[src/rtl/counter_pkg.sv]
// rtl/counter_pkg.sv - shared BCD counter types, constants and digit saturation
package counter_pkg;

    localparam int BCD_W = 4;
    localparam logic [BCD_W-1:0] BCD_MAX = 4'd9;

    typedef logic [BCD_W-1:0] bcd_t;

    // Clamp an arbitrary nibble to a legal decimal digit.
    function automatic bcd_t sat_nine(input logic [BCD_W-1:0] v);
        return (v > BCD_MAX) ? BCD_MAX : bcd_t'(v);
    endfunction

endpackage

[src/rtl/bcd_down_digit.sv]
// rtl/bcd_down_digit.sv - one decade of the BCD down counter with borrow ripple
module bcd_down_digit
    import counter_pkg::*;
(
    input  logic       clk,
    input  logic       clr,
    input  logic       load,
    input  logic [3:0] din,
    input  logic       bin,
    output logic [3:0] dq,
    output logic       bout_d
);

    bcd_t digit;

    // Load a saturated preset, or step down one decade position when borrowed into.
    always_ff @(posedge clk or posedge clr) begin
        if (clr) begin
            digit <= '0;
        end else if (load) begin
            digit <= sat_nine(din);
        end else if (bin) begin
            digit <= (digit == '0) ? BCD_MAX : digit - 4'd1;
        end
    end

    assign dq     = digit;
    assign bout_d = bin & (digit == '0);

endmodule

[src/rtl/bcd_down_counter.sv]
// rtl/bcd_down_counter.sv - multi-digit BCD down counter with load, wrap/one-shot and terminal count
module bcd_down_counter
    import counter_pkg::*;
#(
    parameter int DIGITS = 2,
    parameter int WRAP   = 1
) (
    input  logic                    clk,
    input  logic                    clr,
    input  logic                    en,
    input  logic                    load,
    input  logic [BCD_W*DIGITS-1:0] d,
    output logic [BCD_W*DIGITS-1:0] q,
    output logic                    zero,
    output logic                    tc,
    output logic                    bout
);

    logic [DIGITS:0] borrow;
    logic            step_ok;
    logic            at_one;

    // In one-shot mode the all-zero state must not step, otherwise every digit would roll to nine.
    assign step_ok   = (WRAP != 0) | ~zero;
    assign borrow[0] = en & ~load & step_ok;

    genvar i;
    generate
        for (i = 0; i < DIGITS; i++) begin : g_digit
            bcd_down_digit u_digit (
                .clk    (clk),
                .clr    (clr),
                .load   (load),
                .din    (d[BCD_W*i +: BCD_W]),
                .bin    (borrow[i]),
                .dq     (q[BCD_W*i +: BCD_W]),
                .bout_d (borrow[i+1])
            );
        end
    endgenerate

    assign zero   = (q == '0);
    assign at_one = (q == (BCD_W*DIGITS)'(1));

    // The end-of-chain borrow only fires when the whole count is zero, so it folds into the zero term.
    assign bout = (en & zero & ~load) | borrow[DIGITS];

    // Single-cycle pulse on the enabled step that takes the count from one to zero.
    always_ff @(posedge clk or posedge clr) begin
        if (clr) begin
            tc <= 1'b0;
        end else begin
            tc <= en & ~load & at_one;
        end
    end

endmodule

[config.mk]
export PLATFORM = asap7
export DESIGN_NAME = bcd_down_counter
export DESIGN_NICKNAME = d
export VERILOG_FILES = /design/src/rtl/counter_pkg.sv /design/src/rtl/bcd_down_digit.sv /design/src/rtl/bcd_down_counter.sv
export SDC_FILE = /design/constraint.sdc
export NUM_CORES = 1
export LEC_CHECK = 0
export BUFFER_PORTS_ARGS = -buffer_cell BUFx2_ASAP7_75t_R
export CAP_MARGIN = 15
export CORE_UTILIZATION = 46
export CORNER = BC
export DETAILED_ROUTE_END_ITERATION = 8
export GPL_TIMING_DRIVEN = 0
export PLACE_DENSITY = 0.85
export SYNTH_ARGS = -nofsm -noshare
export SYNTH_HDL_FRONTEND = slang
export SYNTH_HIERARCHICAL = 1
export SYNTH_MINIMUM_KEEP_SIZE = 0
export SYNTH_SLANG_ARGS = --single-unit
[constraint.sdc]
# times in ps, capacitances in fF
create_clock -name clk -period 170 [get_ports clk]
set_input_delay 8.5 -clock clk [delete_from_list [all_inputs] [get_ports clk]]
set_output_delay 8.5 -clock clk [all_outputs]
set_load 2 [all_outputs]
# Word-level counts from Yosys, hierarchy flattened

Cells that the tools add are included.

Add/subtract/negate cells: 2
Order comparisons: 2
Equality and inequality tests: 1
Multiplexer cells: 8
Bitwise gates (word level): 8
Reduce and logical (&&, ||, !) cells: 5

Operator list:

| operator                                                              | count |
|---|---|
| 4-bit two-way mux                                                     | 8 |
| 8-bit by 1-bit equality test with 1-bit output, second input constant | 1 |
| 4-bit > comparator, second input constant                             | 2 |
| 4-bit logical NOT                                                     | 2 |
| 8-bit logical NOT                                                     | 1 |
| 4-bit by 1-bit subtractor with 4-bit output, second input constant    | 2 |
| 1-bit bitwise AND                                                     | 6 |
| 2-bit nonzero test                                                    | 2 |
| 1-bit NOT                                                             | 1 |
| 1-bit bitwise OR                                                      | 1 |

Register bits: 9
Bits of input ports: 12
Output and inout bits: 11
Word-level logic and storage cells: 29

# Longest topological paths before layout

Gate-level depths: netlist of the first run.

Word-level depth: 5
Mapped depth: 7
Depth with buffers taken out: 7

# Modules after synthesis

The synthesis of the first run kept the hierarchy.

By module, submodules not included:

| module           | instances | cells each | area an instance (sq um) | seq. area each (sq um) |
|---|---|---|---|---|
| bcd_down_digit   | 2         | 34         | 4.243                    | 1.516 |
| bcd_down_counter | 1         | 14         | 1.560                    | 0.379 |

# Least setup slack after synthesis of the first run

Ideal clock, no wire load.

Path type: register to register
From: register g_digit[0].u_digit.digit[0]
To: register g_digit[1].u_digit.digit[2]
Library setup time: 14.7 ps
Data arrival time: 171.8 ps
Data required time: 155.3 ps
Path slack: -16.5 ps
Stages on the path, launching flop included: 6
Path buffers: 0
Clock period less this slack: 186.5 ps
Path through: DFFASRHQNx1 AND4x2 AND2x2 AND4x2 AND2x4 OA31x2

Longest elaborated chain between the ends: 3

Ends and longest elaborated chain:

| what                                | RTL line               | source |
|---|---|---|
| from (decl)                         | bcd_down_digit.sv:14   | `bcd_t digit;` |
| from (signal assigned)              | bcd_down_digit.sv:21   | `digit <= sat_nine(din);` |
| from (signal assigned)              | bcd_down_digit.sv:23   | `digit <= (digit == '0) ? BCD_MAX : digit - 4'd1;` |
| 4-bit logical NOT                   | bcd_down_digit.sv:28   | `assign bout_d = bin & (digit == '0);` |
| 1-bit bitwise AND                   | bcd_down_digit.sv:28   |  |
| net borrow[1]                       | bcd_down_counter.sv:19 | `logic [DIGITS:0] borrow;` |
| 2-bit nonzero test (no source line) | n/a                    |  |
| to (signal assigned)                | bcd_down_digit.sv:21   |  |
| to (signal assigned)                | bcd_down_digit.sv:23   |  |
| to (decl)                           | bcd_down_digit.sv:14   |  |

The timed path passes the listed nets, and every way through them passes these cells.
A chain may end at the register's enable or synchronous reset.

# Worst setup path after layout of the first run

From: register g_digit[0].u_digit.digit[0]
To: output port bout

Longest elaborated chain between the ends: 4
Elaborated cells on any way between the ends: 7
Those cells by class: bitwise (5); reduce/logical (2)

Ends and longest elaborated chain:

| what              | RTL line               | source |
|---|---|---|
| 4-bit logical NOT | bcd_down_digit.sv:28   |  |
| 1-bit bitwise AND | bcd_down_digit.sv:28   |  |
| net borrow[1]     | bcd_down_counter.sv:19 |  |
| 1-bit bitwise AND | bcd_down_digit.sv:28   |  |
| net borrow[2]     | bcd_down_counter.sv:19 |  |
| 1-bit bitwise OR  | bcd_down_counter.sv:46 | `assign bout = (en & zero & ~load) \| borrow[DIGITS];` |
| to (decl)         | bcd_down_counter.sv:16 | `output logic bout` |

The timed path passes the listed nets, and every way through them passes these cells.

==> metrics.yaml, run 1 <==
synthesis:
  synth_top_area_cell: "DFFASRHQNx1"
  yosysTopAreaCellShare: 0.3396
  syn_avg_cell_area_um2: 0.1225
  syn_area_um2: 10.05
  synth-seq-cells: 9
  syn_inst: 82
  yosys_warnings: 34
  seq_area_frac_synth: 0.3396
  yosysUniqueCellTypes: 21
  yosys-top-cells-area: "DFFASRHQNx1 34%, AND2x2 7.8%, INVx1 7.8%"
power:
  seq_power_share: 0.325
  intPower_uw: 158.7
  clock_power_share: 0.242
  power.switching_uw: 83.42
  finalPower_uw: 242.2
  power.density_mw_per_mm2: 16330
  ir_worst_vdd_uv: 5765
  power_frac_comb: 0.433
  switching_share: 0.3445
  power.static_leakage_nw: 8.038
clock_network:
  cts_buffers: 3
  clk_path_buf_depth: 2
  clockRootBuffer: "BUFx2"
  clk_pin_slew_ps: 13
  cts_max_level: 1
  clock_sinks: 9
  tritoncts: "done"
  worstSkewPairLatency_ps: 29
sta:
  worst_pin_slew_ps: 40.46
  finClkSkew_ps: 1.655
  whs_ps: 2.563
  final_max_slew_viol_count: 0
  finalSetupViolations: 3
  slew_headroom: 0.8736
  max_freq_mhz: 5158
  hold_viol: 0
  finalSetupTns_ps: -38.32
  post-route-worst-setup-slack_ps: -23.86
  rsz0062_at_grt: "true"
  finalCritPeriodShare: 1.140
  fin_crit_ps: 193.9
placed_design:
  gp_congestion: 0.4581
  placed_area_um2: 12.96
  pre_cts_slack_ps: -38.12
  dp_cells: 144
  port_buffers: 22
  hpwl_um: 157.3
layout:
  syn2layout_area_growth_pct: 47.60
  layout_common_cells: "27 x BUFx2, 17 x INVx1, 17 x BUFx3, 9 x DFFASRHQNx1, 9 x TIEHIx1"
  layoutNonFillerInstCount: 166
  nNetsFinal: 145
  mostFrequentLayoutCell: "BUFx2"
  postLayoutCoreUtil: 0.6956
  drive_gt1_frac: 0.5530
  final_area_um2: 14.83
  num_antenna_cells: 0
die:
  io_pins: 23
  dieHeight_um: 6.673
  core_um2: 21.32
  num_rows: 17
  start_util: 0.4713
  dieArea_um2: 44.53
  die_x_um: 6.673
setup_path:
  start_kind: "register"
  crit_fanout: 2
  crit_path_end_kind: "output port"
  reg2reg_from: "g_digit[0].u_digit/dq[0]"
  worstSetupStartpoint: "g_digit[0].u_digit/dq[0]"
  crit_arrival_ps: 185
  cp.required_ps: 162
  worstSetupPathType: "reg -> out"
grt:
  grtUsageTotal: 0.05993
  grt_max_degree: 14
  grt_pass1_vias: 779
  grt_overflow: 0
  grt_pass1_wl_um: 334
outcome:
  violations: "negative setup slack"
  status: "complete, but fails checks"
detailed_routing:
  vias: 850
  dr.pass1.iters: 2
  wl_m4_um: 23
  wl_m3_um: 99
  ant_nets: 0
  initialDrtViolationCount: 24
  routed_wl_um: 208
  viasPerCell: 5.120
  wire_per_inst_um: 1.253
  m2_length_um: 76
  drc: 0
flow_run:
  drv_cap: 0
min_path:
  hold_class: "in -> async"
-- cells by family (layout without fill, tap and decap cells) --
logic type      after synthesis  count (layout)  synth area share
compound gates               19              19            0.2119
xor+xnor                      4               4           0.06676
buf+inv                      21              65           0.09579
flops                         9               9            0.3396
other cells                   3               9           0.01306
simple gates                 26              26            0.2729
-- cells in the mapped netlist, drive strengths merged --
library cell / instances
AND2: 11
AND4: 2
AND5: 1
AO21: 9
AO32: 2
AOI21: 2
DFFASRHQN: 9
INV: 21
NAND2: 2
NOR2: 6
OA21: 4
OA31: 2
OR3: 2
OR4: 2
TIEHI: 3
XNOR2: 4
-- timing repair --
action,in CTS,in global routing
hold buffers,2,0
setup buffers,6,10
endpoints found under the hold margin,9,0
setup endpoints to repair,3,4
pin swaps,1,2
resized for setup,1,1
-- per-layer routing --
metal  GRT usage  vias to the layer above  part of all wire
M7             0                        -                 0
M6             0                        0                 0
M5       0.03383                        0             0.048
M4       0.01944                       10              0.11
M3        0.1123                       46              0.48
M2        0.1309                      448              0.37
M1             -                      346                 -
-- sequential cells by signal (all words and copies together) (netlist names) --
| register | count |
|---|---|
| g_digit.u_digit/dq | 8 |
| tc | 1 |
-- area by class of cell --
type                            instances  area [µm²]
Fill cell                             118       6.488
Multi-Input combinational cell         49       5.599
Sequential cell                         9       3.412
Timing Repair Buffer                   40       3.164
Tap cell                               34      0.9914
Inverter                               21      0.9769
Tie cell                                9      0.3937
Clock buffer                            4      0.2916
-- path summary, 6_finish.rpt --
kind,endpoint,slack [ps],cells after the start
worst max-delay path,bout,-24,6
worst min-delay path,tc,3,4
worst max register to register,g_digit[1].u_digit/dq[2],-8,6
worst min register to register,g_digit[1].u_digit/dq[2],60,2
max in group asynchronous,g_digit[1].u_digit/dq[2],150,4
min in group clk,g_digit[1].u_digit/dq[1],7,3
-- power groups by stage --
stage | clock network [mW] | registers [mW] | logic [mW]
6_report | 0.0586 | 0.0787 | 0.105
5_1_grt | 0.0619 | 0.0793 | 0.109
4_1_cts | 0.0590 | 0.0810 | 0.0874
3_5_place_dp | 0 | 0.0857 | 0.0771
3_3_place_gp | 0 | 0.0855 | 0.0760
2_1_floorplan | 0 | 0.0841 | 0.0564
-- worst max-delay path: stages (launching register included) --
cell,delay [ps]
DFFASRHQNx1,44
AND4x2,30
AND2x4,16
AND4x2,27
AND2x2,16
AO21x1,11
BUFx3,13
(Power assumes the default switching activity.)
==> run 2: changes to the inputs <==
--- a/config.mk
+++ b/config.mk
@@ -9,9 +9,11 @@
 export CAP_MARGIN = 15
 export CORE_UTILIZATION = 46
 export CORNER = BC
+export CTS_BUF_LIST = BUFx16f_ASAP7_75t_R
 export DETAILED_ROUTE_END_ITERATION = 8
 export GPL_TIMING_DRIVEN = 0
 export PLACE_DENSITY = 0.85
+export SETUP_SLACK_MARGIN = 5.0
 export SYNTH_ARGS = -nofsm -noshare
 export SYNTH_HDL_FRONTEND = slang
 export SYNTH_HIERARCHICAL = 1
==> run 2 against run 1 <==
The run still ends with negative setup slack unresolved. Worst hold slack got worse by 2.1 ps. Worst setup slack gained 2.0 ps. Fmax is 1.0% higher. Sequential cell count is the same. Final area increased by 3.8%. Sequential share of layout area down 0.85 points. Critical path depth is the same. Non-clock buffer count shrank 2. Routed wire length rose by 3.4%. Global-route usage rose by 0.51 points. Cell count is 1.2% lower. Sequential power is essentially flat.
==> metrics.yaml, run 2 (same netlist as run 1, synthesis figures left out) <==
sta:
  max_freq_mhz: 5211
  fin_crit_ps: 191.9
  finClkSkew_ps: 0.9753
  post-route-worst-setup-slack_ps: -21.90
  finalCritPeriodShare: 1.129
  whs_ps: 0.4708
  rsz0062_at_grt: "true"
  slew_headroom: 0.8838
  finalSetupViolations: 3
  final_max_slew_viol_count: 0
  worst_pin_slew_ps: 37.17
  hold_viol: 0
  finalSetupTns_ps: -33.54
placed_design:
  port_buffers: 22
  placed_area_um2: 12.96
  hpwl_um: 157.3
  gp_congestion: 0.4581
  pre_cts_slack_ps: -38.12
layout:
  layout_common_cells: "22 x BUFx2, 17 x INVx1, 16 x BUFx3, 9 x DFFASRHQNx1, 9 x TIEHIx1"
  syn2layout_area_growth_pct: 53.26
  nNetsFinal: 143
  drive_gt1_frac: 0.5462
  largest_reg_flops: 8
  nFillCells: 109
  num_antenna_cells: 0
  mostFrequentLayoutCell: "BUFx2"
  final_area_um2: 15.40
detailed_routing:
  m2_length_um: 75
  viasPerCell: 5.250
  wire_per_inst_um: 1.311
  wl_m4_um: 28
  highest_layer: "M5"
  wl_m3_um: 102
  ant_nets: 0
  dr.pass1.iters: 2
  drc: 0
  vias: 861
  initialDrtViolationCount: 4
  routed_wl_um: 215
power:
  power.switching_uw: 99.65
  intPower_uw: 287.9
  seq_power_share: 0.204
  clock_power_share: 0.529
  finalPower_uw: 387.5
  power.static_leakage_nw: 8.779
  power_frac_comb: 0.267
  ir_worst_vdd_uv: 11260
  switching_share: 0.2572
  power.density_mw_per_mm2: 25170
die:
  io_pins: 23
  core_um2: 21.32
  die_x_um: 6.673
  start_util: 0.4713
  dieArea_um2: 44.53
  dieHeight_um: 6.673
  num_rows: 17
outcome:
  violations: "negative setup slack"
  status: "complete, but fails checks"
setup_path:
  cp.required_ps: 162
  reg2reg_from: "g_digit[0].u_digit/dq[1]"
  crit_top_cell: "AND4x2"
  cpMaxStageDelayCell: "DFFASRHQNx1"
  worstSetupStartpoint: "g_digit[0].u_digit/dq[1]"
  crit_path_end_kind: "output port"
  start_kind: "register"
  critPathMaxStageDelay_ps: 42
  crit_fanout: 2
  worstSetupPathType: "reg -> out"
  cp_cell_sequence: "AND4x2, AND2x4, AND4x2, AND2x2, AO21x1, BUFx3"
  crit_arrival_ps: 183
clock_network:
  clk_pin_slew_ps: 6
  worstSkewPairLatency_ps: 27
  clock_sinks: 9
  cts_buffers: 3
  tritoncts: "done"
  cts_max_level: 1
  clk_path_buf_depth: 2
  clockRootBuffer: "BUFx16f"
min_path:
  hold_class: "in -> async"
flow_run:
  drv_cap: 0
grt:
  grt_pass1_wl_um: 358
  grt_overflow: 0
  grtUsageTotal: 0.06503
  grt_pass1_vias: 810
  grt_max_degree: 14
==> run 2: cell types whose count changed in the layout (fill, tap and decap cells not counted) <==
cell / change
BUFx2: -5
BUFx16f: +3
BUFx3: -1
INVx2: +1
==> run 2: worst paths after layout <==
path	to	slack [ps]	cells past startpoint
setup / recovery	bout	-22	6
hold / removal	g_digit[1].u_digit/dq[3]	0.5	3
setup reg to reg	g_digit[1].u_digit/dq[2]	-6	6
hold reg to reg	g_digit[1].u_digit/dq[2]	62	2
max in group asynchronous	tc	152	4
min in group clk	g_digit[1].u_digit/dq[0]	6	2
==> run 2: timing repair <==
item                                   in CTS  in global routing
endpoints found under the hold margin       9                  0
cloned                                      0                  0
pin swaps                                   2                  2
resized for setup                           2                  2
setup endpoints to repair                   4                  4
hold buffers                                2                  0
setup buffers                               8                  6
==> run 2: final cells by class <==
cell class                 count  area [µm²]  area share
clock buffer                   3      0.9623     0.06250
tap                           34      0.9914     0.06439
clock inverter                 1     0.04374    0.002841
timing repair buffer          38       3.003      0.1951
sequential                     9       3.412      0.2216
inverter                      21      0.9914     0.06439
multi-input combinational     49       5.599      0.3636
tie                            9      0.3937     0.02557
==> run 2: power by group through the flow <==
stage / Sequential (mW) / Combinational (mW) / Clock, mW
2_1_floorplan: 0.0841 / 0.0564 / 0
3_3_place_gp: 0.0855 / 0.0760 / 0
3_5_place_dp: 0.0857 / 0.0771 / 0
4_1_cts: 0.0809 / 0.0915 / 0.205
5_1_grt: 0.0795 / 0.108 / 0.208
6_report: 0.0790 / 0.103 / 0.205
==> run 2: per-layer routing <==
| layer | vias up | global-route usage |
|---|---|---|
| M7 | - | 0 |
| M5 | 0 | 0.03483 |
| M6 | 0 | 0 |
| M1 | 342 | - |
| M4 | 11 | 0.02624 |
| M2 | 458 | 0.1309 |
| M3 | 50 | 0.1286 |
==> run 2: worst max-delay path: cells and delay by family (launching register included) <==
family          cells  cell delay (ps)
compound gates      1               12
buf+inv             1               14
flops               1               42
simple gates        4               88
==> run 2: stage by stage <==
step                      instances  utilization
final                           164       0.7223
after global routing            164       0.7223
after CTS                       158       0.6963
after detailed placement        144       0.6081
after global placement          144       0.6081
after floorplan                  88            -
